$ cat src/rtl/irq_pending.sv
// Interrupt capture stage: sticky pending bits with per-line mask gating,
// acknowledge-by-code clearing and per-line overrun flags.
module irq_pending #(
  parameter int EDGE_MODE = 1
) (
  input  logic       clk,
  input  logic       rst_n,
  input  logic [7:0] irq_in,
  input  logic       mask_we,
  input  logic [7:0] mask_wdata,
  input  logic       ack,
  input  logic [2:0] ack_code,
  output logic [7:0] req,
  output logic       irq,
  output logic [7:0] mask,
  output logic [7:0] overflow
);

  logic [7:0] irq_q;
  logic [7:0] pending_q;
  logic [7:0] mask_q;
  logic [7:0] overflow_q;

  logic [7:0] irq_d;
  logic [7:0] pending_d;
  logic [7:0] mask_d;
  logic [7:0] overflow_d;
  logic [7:0] set_s;
  logic [7:0] clr_s;

  // Next-state logic for capture, clear, overflow and mask
  always_comb begin
    irq_d      = irq_in;
    set_s      = 8'h00;
    clr_s      = 8'h00;
    pending_d  = pending_q;
    overflow_d = overflow_q;
    mask_d     = mask_q;

    if (EDGE_MODE != 0) begin
      set_s = irq_in & ~irq_q;
    end else begin
      set_s = irq_in;
    end

    for (int i = 0; i < 8; i++) begin
      if (ack && (ack_code == 3'(i))) begin
        clr_s[i] = 1'b1;
      end else begin
        clr_s[i] = 1'b0;
      end

      // A new request on a line still pending is an overrun; set beats clear.
      if (set_s[i] && pending_q[i] && !clr_s[i]) begin
        overflow_d[i] = 1'b1;
      end else if (clr_s[i] && !set_s[i]) begin
        overflow_d[i] = 1'b0;
      end else begin
        overflow_d[i] = overflow_q[i];
      end
    end

    pending_d = set_s | (pending_q & ~clr_s);

    if (mask_we) begin
      mask_d = mask_wdata;
    end else begin
      mask_d = mask_q;
    end
  end

  // State registers with synchronous active-low reset
  always_ff @(posedge clk) begin
    if (!rst_n) begin
      irq_q      <= 8'h00;
      pending_q  <= 8'h00;
      mask_q     <= 8'hFF;
      overflow_q <= 8'h00;
    end else begin
      irq_q      <= irq_d;
      pending_q  <= pending_d;
      mask_q     <= mask_d;
      overflow_q <= overflow_d;
    end
  end

  assign req      = pending_q & mask_q;
  assign irq      = |(pending_q & mask_q);
  assign mask     = mask_q;
  assign overflow = overflow_q;

endmodule

$ cat config.mk
export PLATFORM = ihp-sg13g2
export DESIGN_NAME = irq_pending
export DESIGN_NICKNAME = d
export VERILOG_FILES = /design/src/rtl/irq_pending.sv
export SDC_FILE = /design/constraint.sdc
export NUM_CORES = 1
export LEC_CHECK = 0
export BUFFER_PORTS_ARGS = -buffer_cell sg13g2_buf_1
export CORE_MARGIN = 20
export CORE_UTILIZATION = 49
export CTS_BUF_LIST = sg13g2_buf_8 sg13g2_buf_16
export DETAILED_ROUTE_END_ITERATION = 10
export PLACE_DENSITY = 0.82
export SLEW_MARGIN = 5
export SYNTH_ARGS = -nofsm -noshare
export SYNTH_HDL_FRONTEND = slang
export SYNTH_SLANG_ARGS = --single-unit
$ cat constraint.sdc
create_clock -name clk -period 0.9 [get_ports clk]
set_input_delay 0.18 -clock clk [delete_from_list [all_inputs] [get_ports clk]]
set_output_delay 0.18 -clock clk [all_outputs]
set_load 0.05 [all_outputs]
$ cat ihp-sg13g2_excerpts/config.mk
# Some lines of ihp-sg13g2/config.mk
# The design's config.mk overrides what is set with ?=.
export DONT_USE_CELLS += \
sg13g2_lgcp_1 \
sg13g2_sighold \
sg13g2_slgcp_1 \
sg13g2_dfrbp_2
export IO_PLACER_V ?= Metal2
export IO_PLACER_H ?= Metal3
export MIN_ROUTING_LAYER    ?= Metal2
export MAX_ROUTING_LAYER    ?= Metal5
$ cat ihp-sg13g2_excerpts/tech.lef
# Some lines of ihp-sg13g2/lef/sg13g2_tech.lef
LAYER Metal2
  TYPE ROUTING ;
  DIRECTION VERTICAL ;
  PITCH 0.48 ;
  WIDTH 0.20 ;
END Metal2
LAYER Metal3
  TYPE ROUTING ;
  DIRECTION HORIZONTAL ;
  PITCH 0.42 ;
  WIDTH 0.20 ;
END Metal3
LAYER Metal4
  TYPE ROUTING ;
  DIRECTION VERTICAL ;
  PITCH 0.48 ;
  WIDTH 0.20 ;
END Metal4
LAYER Metal5
  TYPE ROUTING ;
  DIRECTION HORIZONTAL ;
  PITCH 0.42 ;
  WIDTH 0.20 ;
END Metal5
# Some lines of ihp-sg13g2/lef/sg13g2_stdcell.lef
SITE CoreSite
  CLASS CORE ;
  SIZE 0.48 BY 3.78 ;
END CoreSite
$ cat ihp-sg13g2_excerpts/setRC.tcl
# Some lines of ihp-sg13g2/setRC.tcl
# Resistance in kohm and capacitance in pF, per um of wire. Final timing uses extracted values instead.
set_layer_rc -layer Metal2 -resistance 2.53519E-03 -capacitance 1.69121E-04
set_layer_rc -layer Metal3 -resistance 1.54329E-03 -capacitance 1.82832E-04
set_layer_rc -layer Metal4 -resistance 6.31424E-04 -capacitance 1.66454E-04
set_layer_rc -layer Metal5 -resistance 6.84051E-04 -capacitance 8.57431E-05
set_wire_rc -signal -resistance 2.07259E-03 -capacitance 1.73072E-04
set_wire_rc -clock -resistance 2.48603E-03 -capacitance 1.44812E-04
$ cat ihp-sg13g2_excerpts/cells.lib
/* Excerpt of the cell library that the flow read, with its values unchanged. It holds, for a
   selection of cell families, the type with the most total area after synthesis (run 1). It also
   covers part of the worst setup path after layout (run 1). Delay tables are given for some arcs of
   that path, cut to the rows and columns near its slews and loads. The other tables are samples,
   cut to their first index points. Other cells, attributes and tables are omitted. */
/* ihp-sg13g2/lib/sg13g2_stdcell_typ_1p20V_25C.lib */
library (sg13g2_stdcell_typ_1p20V_25C) {
  delay_model : table_lookup;
  capacitive_load_unit (1,pf);
  leakage_power_unit : "1pW";
  time_unit : "1ns";
  voltage_unit : "1V";
  input_threshold_pct_fall : 50;
  input_threshold_pct_rise : 50;
  nom_temperature : 25;
  nom_voltage : 1.2;
  output_threshold_pct_fall : 50;
  output_threshold_pct_rise : 50;
  slew_lower_threshold_pct_fall : 20;
  slew_lower_threshold_pct_rise : 20;
  slew_upper_threshold_pct_fall : 80;
  slew_upper_threshold_pct_rise : 80;
  operating_conditions (sg13g2_stdcell_typ_1p20V_25C) {
    process : 1;
    temperature : 25;
    voltage : 1.2;
  }
  lu_table_template (TIMING_DELAY_7x7ds1) {
    variable_1 : input_net_transition;
    variable_2 : total_output_net_capacitance;
  }
  power_lut_template (passive_POWER_7x1ds1) {
    variable_1 : input_transition_time;
  }
  cell (sg13g2_and2_1) {
    area : 9.072;
    cell_leakage_power : 137.61;
    pin (X) {
      direction : "output";
      function : "(A*B)";
    }
    pin (A) {
      direction : "input";
      capacitance : 0.00254256;
    }
    pin (B) {
      direction : "input";
      capacitance : 0.00253612;
    }
  }
  cell (sg13g2_and2_2) {
    area : 10.8864;
    pin (X) {
      direction : "output";
      function : "(A*B)";
      timing () {
        related_pin : "A";
        timing_sense : positive_unate;
        timing_type : combinational;
        cell_fall (TIMING_DELAY_7x7ds1) {
          index_1 ("0.0186, 0.0966");
          index_2 ("0.001, 0.0468");
          values ( \
            "0.0697202, 0.133796", \
            "0.107872, 0.173003" \
          );
        }
      }
    }
    pin (A) {
      direction : "input";
      capacitance : 0.00253864;
    }
    pin (B) {
      direction : "input";
      capacitance : 0.00255322;
    }
  }
  cell (sg13g2_buf_4) {
    area : 14.5152;
    pin (X) {
      direction : "output";
      function : "A";
      timing () {
        related_pin : "A";
        timing_sense : positive_unate;
        timing_type : combinational;
        cell_fall (TIMING_DELAY_7x7ds1) {
          index_1 ("0.0186, 0.0966, 0.174");
          index_2 ("0.001, 0.0936");
          values ( \
            "0.0624446, 0.126646", \
            "0.0998451, 0.165055", \
            "0.124525, 0.191821" \
          );
        }
      }
    }
    pin (A) {
      direction : "input";
      capacitance : 0.00370215;
    }
  }
  cell (sg13g2_dfrbpq_1) {
    area : 48.9888;
    cell_leakage_power : 510.516;
    pin (Q) {
      direction : "output";
      function : "IQ";
    }
    pin (CLK) {
      direction : "input";
      capacitance : 0.00276968;
      internal_power () {
        rise_power (passive_POWER_7x1ds1) {
          index_1 ("0.0186, 0.0966, 0.174");
          values ( \
            "0.0110468, 0.0106605, 0.0106869" \
          );
        }
      }
    }
    pin (D) {
      direction : "input";
      capacitance : 0.00141962;
    }
    pin (RESET_B) {
      direction : "input";
      capacitance : 0.00508666;
    }
    ff (IQ,IQN) {
      clear : "RESET_B'";
      clocked_on : "CLK";
      next_state : "D";
    }
  }
  cell (sg13g2_nand3_1) {
    area : 9.072;
    cell_leakage_power : 87.1848;
    pin (Y) {
      direction : "output";
      function : "!(A*B*C)";
    }
    pin (A) {
      direction : "input";
      capacitance : 0.00287977;
    }
    pin (B) {
      direction : "input";
      capacitance : 0.00300949;
    }
    pin (C) {
      direction : "input";
      capacitance : 0.00297917;
    }
  }
  cell (sg13g2_nand4_1) {
    area : 10.8864;
    pin (Y) {
      direction : "output";
      function : "!(A*B*C*D)";
      timing () {
        related_pin : "C";
        timing_sense : negative_unate;
        timing_type : combinational;
        cell_fall (TIMING_DELAY_7x7ds1) {
          index_1 ("0.0186, 0.0966");
          index_2 ("0.001, 0.0234");
          values ( \
            "0.0791897, 0.257114", \
            "0.10484, 0.287102" \
          );
        }
      }
    }
    pin (A) {
      direction : "input";
      capacitance : 0.00287103;
    }
    pin (B) {
      direction : "input";
      capacitance : 0.00301034;
    }
    pin (C) {
      direction : "input";
      capacitance : 0.00302907;
    }
    pin (D) {
      direction : "input";
      capacitance : 0.00299934;
    }
  }
  cell (sg13g2_nor2_1) {
    area : 7.2576;
    cell_leakage_power : 82.9235;
    pin (Y) {
      direction : "output";
      function : "!(A+B)";
    }
    pin (A) {
      direction : "input";
      capacitance : 0.00304068;
    }
    pin (B) {
      direction : "input";
      capacitance : 0.00291906;
    }
  }
  cell (sg13g2_nor2_2) {
    area : 10.8864;
    pin (Y) {
      direction : "output";
      function : "!(A+B)";
      timing () {
        related_pin : "A";
        timing_sense : negative_unate;
        timing_type : combinational;
        cell_rise (TIMING_DELAY_7x7ds1) {
          index_1 ("0.0186, 0.0966");
          index_2 ("0.001, 0.0234");
          values ( \
            "0.0393946, 0.106203", \
            "0.0627281, 0.136898" \
          );
        }
      }
    }
    pin (A) {
      direction : "input";
      capacitance : 0.00580332;
    }
    pin (B) {
      direction : "input";
      capacitance : 0.00560432;
    }
  }
}
; Use of the excerpt's cells after synthesis (run 1)
[synth_cells_by_type]
columns = lib_cell, count, area_um2
row1 = dfrbpq_1, 32, 1567.6
row2 = nor2_1, 25, 181.4
row3 = and2_1, 17, 154.2
row4 = nand3_1, 12, 108.9
row5 = buf_4, 1, 14.5
row6 = nand4_1, 1, 10.9
row7 = types not in the excerpt (12), 63, 562.2
row8 = total, 151, 2599.8

; Worst setup path after layout (run 1), arc by arc
; Extracted parasitics: loads include the wires, and delays are computed at the effective capacitance, not at the whole load.
[layout_path_start]
path_type = register to output
launch_clk_at_ns = 0.1634
[layout_path_arcs]
columns = lib_cell, arc, edge_in_out, input_wire_delay_ns, input_transition_ns, fanout, output_load_pF, cell_delay_ns, t_out_ns
row1 = dfrbpq_2, CLK to Q, rise to fall, 0.0000, 0.0232, 3, 0.0121, 0.1841, 0.3475
row2 = and2_2, A to X, fall to fall, 0.0002, 0.0319, 2, 0.0111, 0.0904, 0.4380
row3 = nor2_2, A to Y, fall to rise, 0.0001, 0.0322, 1, 0.0056, 0.0575, 0.4957
row4 = nand4_1, C to Y, rise to fall, 0.0000, 0.0424, 1, 0.0058, 0.1252, 0.6209
row5 = buf_4, A to X, fall to fall, 0.0001, 0.0991, 1, 0.0532, 0.1369, 0.7578
[layout_path_end]
arrival_ns = 0.7586
required_ns = 0.7200
setup_slack_ns = -0.0386

==> results of run 1 <==
-- layout make-up --
class / count / area share
Timing Repair Buffer: 61 / 0.130
Tie cell: 32 / 0.0660
Sequential cell: 32 / 0.451
Clock inverter: 4 / 0.00619
Clock buffer: 9 / 0.0603
Inverter: 7 / 0.0108
Multi-Input combinational cell: 106 / 0.275
-- per-layer routing --
metal	part of all wire	up-vias
Metal5	0	-
Metal4	0.022	0
Metal3	0.48	19
Metal2	0.49	535
Metal1	-	686
-- critical path: stages, from the launching register on --
cell             delay (ps)
sg13g2_dfrbpq_2         180
sg13g2_and2_2            90
sg13g2_nor2_2            60
sg13g2_nand4_1          130
sg13g2_buf_4            140
-- through the flow --
stage	area [um^2]	hold WS, ps	TNS (ps)	setup WS [ps]	power, mW
4_1_cts	3490	165	-39.2	-39.2	3.57
3_5_place_dp	3220	295	0	24.1	2.42
6_report	3520	168	-38.6	-38.6	3.56
3_3_place_gp	3220	292	0	53.3	2.41
5_1_grt	3520	164	-82.6	-71.0	3.68
2_1_floorplan	2860	267	-249	-249	2.32
-- power breakdown --
part	switching, mW	internal (mW)	total [mW]
clock	0.383	0.744	1.13
combinational	0.268	0.129	0.397
sequential	0.0263	2.01	2.03
total	0.677	2.88	3.56
-- Yosys cell counts --
master           instances  area (um^2)
sg13g2_buf_4             1         14.5
sg13g2_nor2_1           25          181
sg13g2_buf_1             2         14.5
sg13g2_buf_2             2         18.1
sg13g2_nand3_1          12          109
sg13g2_nor2b_2           1         12.7
sg13g2_nand4_1           1         10.9
sg13g2_dfrbpq_1         32         1570
sg13g2_nand2b_1          8         72.6
sg13g2_nand3b_1          6         76.2
sg13g2_nor2b_1          10         90.7
sg13g2_a22oi_1           6         65.1
sg13g2_inv_1             7         38.1
sg13g2_nand2_1           8         58.1
sg13g2_a21oi_1          10         90.7
sg13g2_tiehi             1         7.26
sg13g2_and2_1           17          154
sg13g2_o21ai_1           2         18.1
-- worst paths after layout --
check / cells past startpoint / startpoint / slack [ps] / endpoint
worst min register to register: 2 / overflow[6] / 310 / overflow[6]
worst min-delay path: 2 / irq_in[0] / 170 / irq_q[0]
worst max register to register: 4 / irq_q[0] / 240 / overflow[0]
worst max-delay path: 4 / mask[4] / -40 / irq
-- sequential cells by signal (all words and copies together) (netlist names) --
name and flops:
pending_q 8, mask 8, irq_q 8, overflow 8
-- kinds of logic (layout without fill, tap and decap cells) --
group / Yosys count / count (layout) / synth area share
buf+inv: 12 / 81 / 0.0328
flops: 32 / 32 / 0.603
compound gates: 18 / 18 / 0.0669
simple gates: 88 / 88 / 0.295
other cells: 1 / 32 / 0.00279
-- timing repair --
action	CTS	global route
gates cloned	0	0
endpoints found under the hold margin	0	0
pin swaps	3	4
endpoints found under the setup margin	1	3
resized for setup	7	1
setup buffers	3	3
==> run metrics, run 1 <==
result of the run=finished, violations left; violations in the final reports=setup timing; Clock Root Buffer=sg13g2_buf_8; Final Core Density=0.713; GR Metal3 Demand/Resource=0.0983; multi-input combinational cell area=969 um^2; GR Layer Usage Metal4=0; hold violation count in the final report=0; type of the worst setup path=reg2out; mean number of vias per cell=4.94; Setup-failing EPs final=1; Fmax=1070 MHz; io pins=48; worst setup margin=-38.6 ps; HPWL after detailed placement=4.12 mm; VDD IR-drop max=0.00479 V; max-fanout violation count=0; startpoint class of the critical path=flop; first-pass iteration count of the detailed router=4; DR iter-0 viols=55; maximum clock skew at final layout=2.68 ps; count of inserted antenna diode cells=0; Metal4 Routed Length=112 um; number of cell rows=18; Worst EP required=720 ps; cell count after synthesis=151; number of warnings issued by yosys=1; Final #Nets=272; height of the die=113 um; number of different library cells in the post-synthesis netlist=18; area added between synthesis and finish=35.3%; count of antenna-violating nets left after detailed routing=0; detailed-routing wirelength on Metal2=2.47 mm; filler cell count=245; register area share after synthesis=0.603; setup repair after global routing missed its margin=true; first-pass GRT wire length=7.95 mm; Floorplan Core Area=0.00493 mm^2; post-placement cell count=232; total clock buffers created by CTS=9; starting density of the core=0.527; most common library cell in the layout ignoring fill and taps=sg13g2_buf_1; RePlAce Congestion=0.494; Routed WL per cell=19.9 um; Seq. cell area=0.00159 mm^2; overall die width=113 um; transition time at the pin with the least slew margin=232 ps; Metal2 global-route usage=0.141; CTS sink count=32; Well-Tap Cells=0; count of input and output buffers=47; Critical Path Fanout Max=3; grt ovf=0; total of max-cap violations=0; most frequent cells in the layout=sg13g2_buf_1 (56), sg13g2_tiehi (32), sg13g2_nor2_1 (21), sg13g2_dfrbpq_1 (21), sg13g2_nand3_1 (12); endpoint arrival time on the critical path=760 ps; post-layout instance count excluding filler cells=251; Syn Area/Cell=17.2 um^2; via count of the first global-routing pass=1317; Metal3 WL=2.42 mm; Worst setup EP type=output pin; number of hold buffers added after CTS=0; final WL=5.00 mm; Global Route Usage Sum=0.0586; largest net degree at the start of global routing=9; clock period minus final worst setup slack=939 ps; H-tree depth=3; worst-skew pair later-pin latency=170 ps; Die Area=0.0127 mm^2; count of vias placed by the detailed router=1240; Yosys reg bits=32; fraction of layout cells with a size suffix above 1=0.151; maximum buffer depth of the clock tree=2; CTS tree=built; Tcrit/Tclk final=1.04; Post-route DRC=0; number of antenna violations at the first check in global routing=0; power density over cell area=1010 mW/mm^2; Slew Limit Headroom=0.907; busiest metal layer after global routing=Metal2; leakage power=106 nW; Cell Area, Synth=0.00260 mm^2; Final Max Tran Viols=0; Reg clk slew, reported paths=20 ps; class of the tightest hold or removal check=in2reg
Note: power is estimated with default switching activity, not from simulation.
==> inputs of run 2 (changes only) <==
--- a/config.mk
+++ b/config.mk
@@ -10,6 +10,7 @@
 export CORE_UTILIZATION = 49
 export CTS_BUF_LIST = sg13g2_buf_8 sg13g2_buf_16
 export DETAILED_ROUTE_END_ITERATION = 10
+export GPL_TIMING_DRIVEN = 0
 export PLACE_DENSITY = 0.82
 export SLEW_MARGIN = 5
 export SYNTH_ARGS = -nofsm -noshare
==> run metrics, run 2 (synthesis results as in run 1) <==
number of antenna violations at the first check in global routing=0 (unchanged); Worst setup EP type=output pin; count of inserted antenna diode cells=0 (unchanged); FF-to-FF Start=pending_q[2]; post-route setup TNS=-59.0 ps (-20.4 ps); depth of the most critical reg-to-reg path=5 (+1); combinational share of power=0.113 (about the same); type of the worst setup path=reg2out; count of vias placed by the detailed router=1219 (-1.7%); number of instances on the worst hold path=2 (unchanged); grt ovf=0 (unchanged); max-fanout violation count=0 (unchanged); HPWL after detailed placement=4.15 mm (+0.75%); power dissipated by switching net loads=0.705 mW (+4.2%); maximum buffer depth of the clock tree=2 (unchanged); class of the tightest hold or removal check=in2reg; Final Max Tran Viols=0 (unchanged); Critical Path Fanout Max=2 (-1); H-tree depth=3 (unchanged); DR iter-0 viols=66 (+20%); Setup-failing EPs final=1 (unchanged); hold violation count in the final report=0 (unchanged); slowest stage cell, crit path=sg13g2_dfrbpq_2; starting density of the core=0.527 (unchanged); Post-route DRC=0 (unchanged); count of antenna-violating nets left after detailed routing=0 (unchanged); violations in the final reports=setup timing; result of the run=finished, violations left; post-placement setup slack=-34.6 ps (-58.7 ps); number of cell rows=18 (unchanged); leakage power=105 nW (-0.73%); internal power of the cells=2.90 mW (+0.64%); Global Route Usage Sum=0.0595 (+0.000909); buffer and inverter count on the worst path=1 (unchanged); fraction of layout cells with a size suffix above 1=0.157 (+0.00547); Critical Path, Cell by Cell=and2_2 > nor2_2 > nand4_1 > buf_4; worst setup margin=-59.0 ps (-20.4 ps); clock period minus final worst setup slack=959 ps (+20.4 ps); power density over cell area=1010 mW/mm^2 (about the same); transition time at the pin with the least slew margin=238 ps (+5.64 ps); setup repair after global routing missed its margin=true; mean number of vias per cell=4.78 (-3.2%); family of cells with the greatest summed delay on the critical path=simple AND/OR/NAND/NOR gates; final WL=5.18 mm (+3.5%); most frequent cells in the layout=sg13g2_buf_1 (55), sg13g2_tiehi (32), sg13g2_nor2_1 (21), sg13g2_dfrbpq_1 (21), sg13g2_inv_1 (14); worst-case hold path end point=irq_q[6]; area added between synthesis and finish=37.1%; filler cell count=247 (+0.82%); sequential cell fraction of total power=0.564 (-0.008); maximum clock skew at final layout=1.19 ps (-1.48 ps); Fmax=1040 MHz (-2.1%); first-pass GRT wire length=8.02 mm (+0.91%); startpoint class of the critical path=flop; reg2reg setup slack=260 ps (+20 ps); via count of the first global-routing pass=1292 (-1.9%); Well-Tap Cells=0 (unchanged); relative contribution of the clock network to total power=0.323 (+0.006); Tcrit/Tclk final=1.07 (+0.0226); total clock buffers created by CTS=9 (unchanged); endpoint arrival time on the critical path=780 ps (+20 ps); largest incremental delay on the critical path=190 ps (about the same); RePlAce Congestion=0.502 (+1.8%); io pins=48 (unchanged); Clock Root Buffer=sg13g2_buf_8; Routed WL per cell=20.3 um (+1.9%); number of hold buffers added after CTS=0 (unchanged); most common library cell in the layout ignoring fill and taps=sg13g2_buf_1; count of input and output buffers=46 (-2.1%); Post-Route Hold Slack=168 ps (-0.425 ps); overall die width=113 um (unchanged); worst reg2reg path endpoint=overflow[2]; switching part of the total power=0.196 (+0.00538); Worst EP required=720 ps (about the same); Slew Limit Headroom=0.905 (-0.00225); CTS tree=built; height of the die=113 um (unchanged); Final #Nets=273 (+0.37%); first-pass iteration count of the detailed router=3 (-1); total of max-cap violations=0 (unchanged); worst-skew pair later-pin latency=170 ps (about the same); largest net degree at the start of global routing=9 (unchanged); Reg clk slew, reported paths=30 ps (about the same); CTS sink count=32 (unchanged); Floorplan Core Area=0.00493 mm^2 (unchanged); post-layout total power=3.61 mW (+1.3%); Die Area=0.0127 mm^2 (unchanged); start point of the worst hold path=irq_in[6]; VDD IR-drop max=0.0112 V (+130%)
==> run 2: cell count changes in the layout (fill, tap and decap cells not counted) <==
cell and delta:
sg13g2_buf_1 -1, sg13g2_inv_1 +3, sg13g2_buf_8 +1, sg13g2_buf_4 +1
==> run 2: how the worst max path moves through the flow <==
| stage | startpoint | endpoint | cells past startpoint |
|---|---|---|---|
| detailed placement | rst_n | pending_q[2] | 5 |
| floorplan | mask[5] | irq | 3 |
| CTS | pending_q[5] | irq | 4 |
| global placement | ack | overflow[3] | 5 |
| global route | pending_q[2] | irq | 4 |
| finish | pending_q[2] | irq | 4 |
==> run 2: metrics by stage <==
stage               std cells  utilization  instance area, um^2
floorplan                 182            -                 2860
global placement          228        0.648                 3200
detailed placement        231        0.652                 3220
CTS                       250        0.711                 3510
global route              255        0.723                 3570
finish                    255        0.723                 3570
==> run 2: repair_timing <==
| action | 4_1_cts | 5_1_grt |
|---|---|---|
| setup buffers | 3 | 5 |
| endpoints found under the hold margin | 0 | 0 |
| setup endpoints to repair | 1 | 1 |
| pin swaps | 2 | 5 |
| gates resized for setup | 7 | 5 |
==> run 2: cell type report <==
cell class	count	area, um^2	share of cell area
clock buffers	9	212	0.0595
tie cells	32	232	0.0651
repair buffers	57	441	0.124
plain buffers	5	47.2	0.0132
multi-input cells	106	969	0.272
clock inverters	7	38.1	0.0107
inverters	7	38.1	0.0107
flip-flops and latches	32	1590	0.445
==> run 2: routing by layer <==
metal / share of wire / vias up / GRT usage / wire length (um)
Metal1: - / 691 / - / -
Metal2: 0.53 / 526 / 0.150 / 2760
Metal3: 0.47 / 2 / 0.0954 / 2410
Metal4: 0.0019 / 0 / 0 / 10
Metal5: 0 / - / 0 / 0
==> run 2: power by group through the flow <==
stage	clock network [mW]	logic [mW]	registers [mW]
after CTS	1.19	0.388	2.04
final	1.16	0.406	2.03
after global routing	1.25	0.443	2.04
after floorplan	0	0.206	2.11
after global placement	0	0.368	2.04
after detailed placement	0	0.377	2.05
==> inputs of run 3 (changes only) <==
--- a/config.mk
+++ b/config.mk
@@ -8,10 +8,10 @@
 export BUFFER_PORTS_ARGS = -buffer_cell sg13g2_buf_1
 export CORE_MARGIN = 20
 export CORE_UTILIZATION = 49
-export CTS_BUF_LIST = sg13g2_buf_8 sg13g2_buf_16
 export DETAILED_ROUTE_END_ITERATION = 10
 export GPL_TIMING_DRIVEN = 0
 export PLACE_DENSITY = 0.82
+export REMOVE_ABC_BUFFERS = 1
 export SLEW_MARGIN = 5
 export SYNTH_ARGS = -nofsm -noshare
 export SYNTH_HDL_FRONTEND = slang
==> constraint.sdc (replaced) <==
create_clock -name clk -period 1 [get_ports clk]
set_input_delay 0.2 -clock clk [delete_from_list [all_inputs] [get_ports clk]]
set_output_delay 0.2 -clock clk [all_outputs]
set_load 0.05 [all_outputs]
==> run metrics, run 3 (synthesis results as in run 1) <==
result of the run=finished, violations left; violations in the final reports=setup timing; maximum buffer depth of the clock tree=2 (unchanged); multi-input combinational cell area=953 um^2 (-1.7%); post-placement setup slack=11.9 ps (+46.4 ps); VDD IR-drop max=0.00680 V (-39%); count of vias placed by the detailed router=1218 (-0.082%); H-tree depth=3 (unchanged); Well-Tap Cells=0 (unchanged); via count of the first global-routing pass=1306 (+1.1%); slowest stage cell, crit path=sg13g2_dfrbpq_2; grt ovf=0 (unchanged); Fmax=960 MHz; count of input and output buffers=47 (+2.2%); power density over cell area=812 mW/mm^2 (-20%); Post-route DRC=0 (unchanged); starting density of the core=0.527 (unchanged); RePlAce Congestion=0.491 (-2.3%); DR iter-0 viols=67 (+1.5%); fraction of layout cells with a size suffix above 1=0.123 (-0.0338); hold violation count in the final report=0 (unchanged); worst setup margin=-42.0 ps (+16.9 ps); transition time at the pin with the least slew margin=230 ps (-7.79 ps); Final Max Tran Viols=0 (unchanged); HPWL after detailed placement=4.24 mm (+2.2%); height of the die=113 um (unchanged); buffer and inverter count on the worst path=1 (unchanged); Slew Limit Headroom=0.908 (+0.00311); Final #Nets=277 (+1.5%); worst-skew pair later-pin latency=220 ps (+50 ps); max-fanout violation count=0 (unchanged); Setup-failing EPs final=1 (unchanged); Post-Route Hold Slack=135 ps (-32.7 ps); io pins=48 (unchanged); largest net degree at the start of global routing=9 (unchanged); Reg clk slew, reported paths=40 ps (about the same); Seq. cell area=0.00159 mm^2 (+0.11%); number of hold buffers added after CTS=0 (unchanged); type of the worst setup path=reg2out; post-route setup TNS=-42.0 ps (+16.9 ps); first-pass iteration count of the detailed router=4 (+1); leakage power=105 nW (-0.10%); Tcrit/Tclk final=1.04; Global Route Usage Sum=0.0620 (+0.00248); number of cell rows=18 (unchanged); overall die width=113 um (unchanged); total clock buffers created by CTS=9 (unchanged); CTS tree=built; largest incremental delay on the critical path=190 ps (about the same); reg2reg setup slack=330 ps (+70 ps); CTS sink count=32 (unchanged); class of the tightest hold or removal check=in2reg; count of inserted antenna diode cells=0 (unchanged); clock period minus final worst setup slack=1040 ps; maximum clock skew at final layout=5.04 ps (+3.85 ps); cell area after layout=0.00345 mm^2 (-3.2%); startpoint class of the critical path=flop; first-pass GRT wire length=8.19 mm (+2.2%); family of cells with the greatest summed delay on the critical path=simple AND/OR/NAND/NOR gates; Worst setup EP type=output pin; Clock Root Buffer=sg13g2_buf_4; Routed WL per cell=20.9 um (+3.1%); Critical Path Fanout Max=3 (+1); mean number of vias per cell=4.83 (+1.1%); count of antenna-violating nets left after detailed routing=0 (unchanged); endpoint arrival time on the critical path=840 ps (+60 ps); setup repair after global routing missed its margin=true; final WL=5.28 mm (+1.9%); most frequent cells in the layout=sg13g2_buf_1 (61), sg13g2_tiehi (32), sg13g2_nor2_1 (22); number of antenna violations at the first check in global routing=0 (unchanged); Final Core Density=0.700 (-0.0232); most common library cell in the layout ignoring fill and taps=sg13g2_buf_1; area added between synthesis and finish=32.7%; total of max-cap violations=0 (unchanged); filler cell count=266 (+7.7%); Critical Path, Cell by Cell=and2_2 > nor2_2 > nand4_1 > buf_4; Worst EP required=800 ps (+80 ps); Die Area=0.0127 mm^2 (unchanged); Floorplan Core Area=0.00493 mm^2 (unchanged); placed inst area=0.00316 mm^2 (-1.7%)
[run 3: cell count changes in the layout (fill, tap and decap cells not counted)]
cell / previous run / this run
sg13g2_and2_1: 9 / 16
sg13g2_and2_2: 8 / 1
sg13g2_buf_1: 55 / 61
sg13g2_buf_2: 4 / 3
sg13g2_buf_4: 2 / 10
sg13g2_buf_8: 10 / 1
sg13g2_dfrbpq_1: 21 / 20
sg13g2_dfrbpq_2: 11 / 12
sg13g2_inv_1: 14 / 7
sg13g2_nor2_1: 21 / 22
sg13g2_nor2_2: 4 / 3
[run 3: routing by layer]
layer | track usage | part of all wire | vias to the layer above | wire, um
Metal5 | 0 | 0 | - | 0
Metal4 | 0 | 0.015 | 0 | 79
Metal3 | 0.0888 | 0.41 | 16 | 2150
Metal2 | 0.170 | 0.58 | 511 | 3040
Metal1 | - | - | 691 | -
[run 3: final cells by class]
class / count / area share
Multi-Input combinational cell: 106 / 0.276
Sequential cell: 32 / 0.461
Clock buffer: 9 / 0.0379
Tie cell: 32 / 0.0673
Timing Repair Buffer: 66 / 0.147
Inverter: 7 / 0.0110
[run 3: final timing paths]
kind              cells after the start          from          end
hold reg to reg                       2   overflow[6]  overflow[6]
hold / removal                        2     irq_in[2]     irq_q[2]
setup reg to reg                      5  pending_q[4]  overflow[4]
setup / recovery                      4       mask[4]          irq
[run 3: metrics by stage]
stage                     power, mW  instances
final                          2.80        252
after global routing           2.91        252
after CTS                      2.80        245
after detailed placement       2.17        230
after global placement         2.15        224
after floorplan                2.06        177
[run 3: repair_timing]
| item | 4_1_cts | 5_1_grt |
|---|---|---|
| setup buffers | 6 | 8 |
| gates resized for setup | 13 | 11 |
| setup endpoints to repair | 1 | 3 |
| gates cloned | 0 | 0 |
| pin swaps | 4 | 8 |
[run 3: worst register-to-register path: cells and delay by family, from the launching register on]
| kind | cells | stage delay, ps |
|---|---|---|
| buffers and inverters | 2 | 120 |
| AOI/OAI and AO/OA | 2 | 190 |
| and+or+nand+nor | 1 | 60 |
| DFF | 1 | 180 |
[run 3: report_power, final]
group | internal (mW) | total (mW) | switching [mW]
clock network | 0.328 | 0.611 | 0.283
registers | 1.80 | 1.83 | 0.0246
logic | 0.121 | 0.364 | 0.243
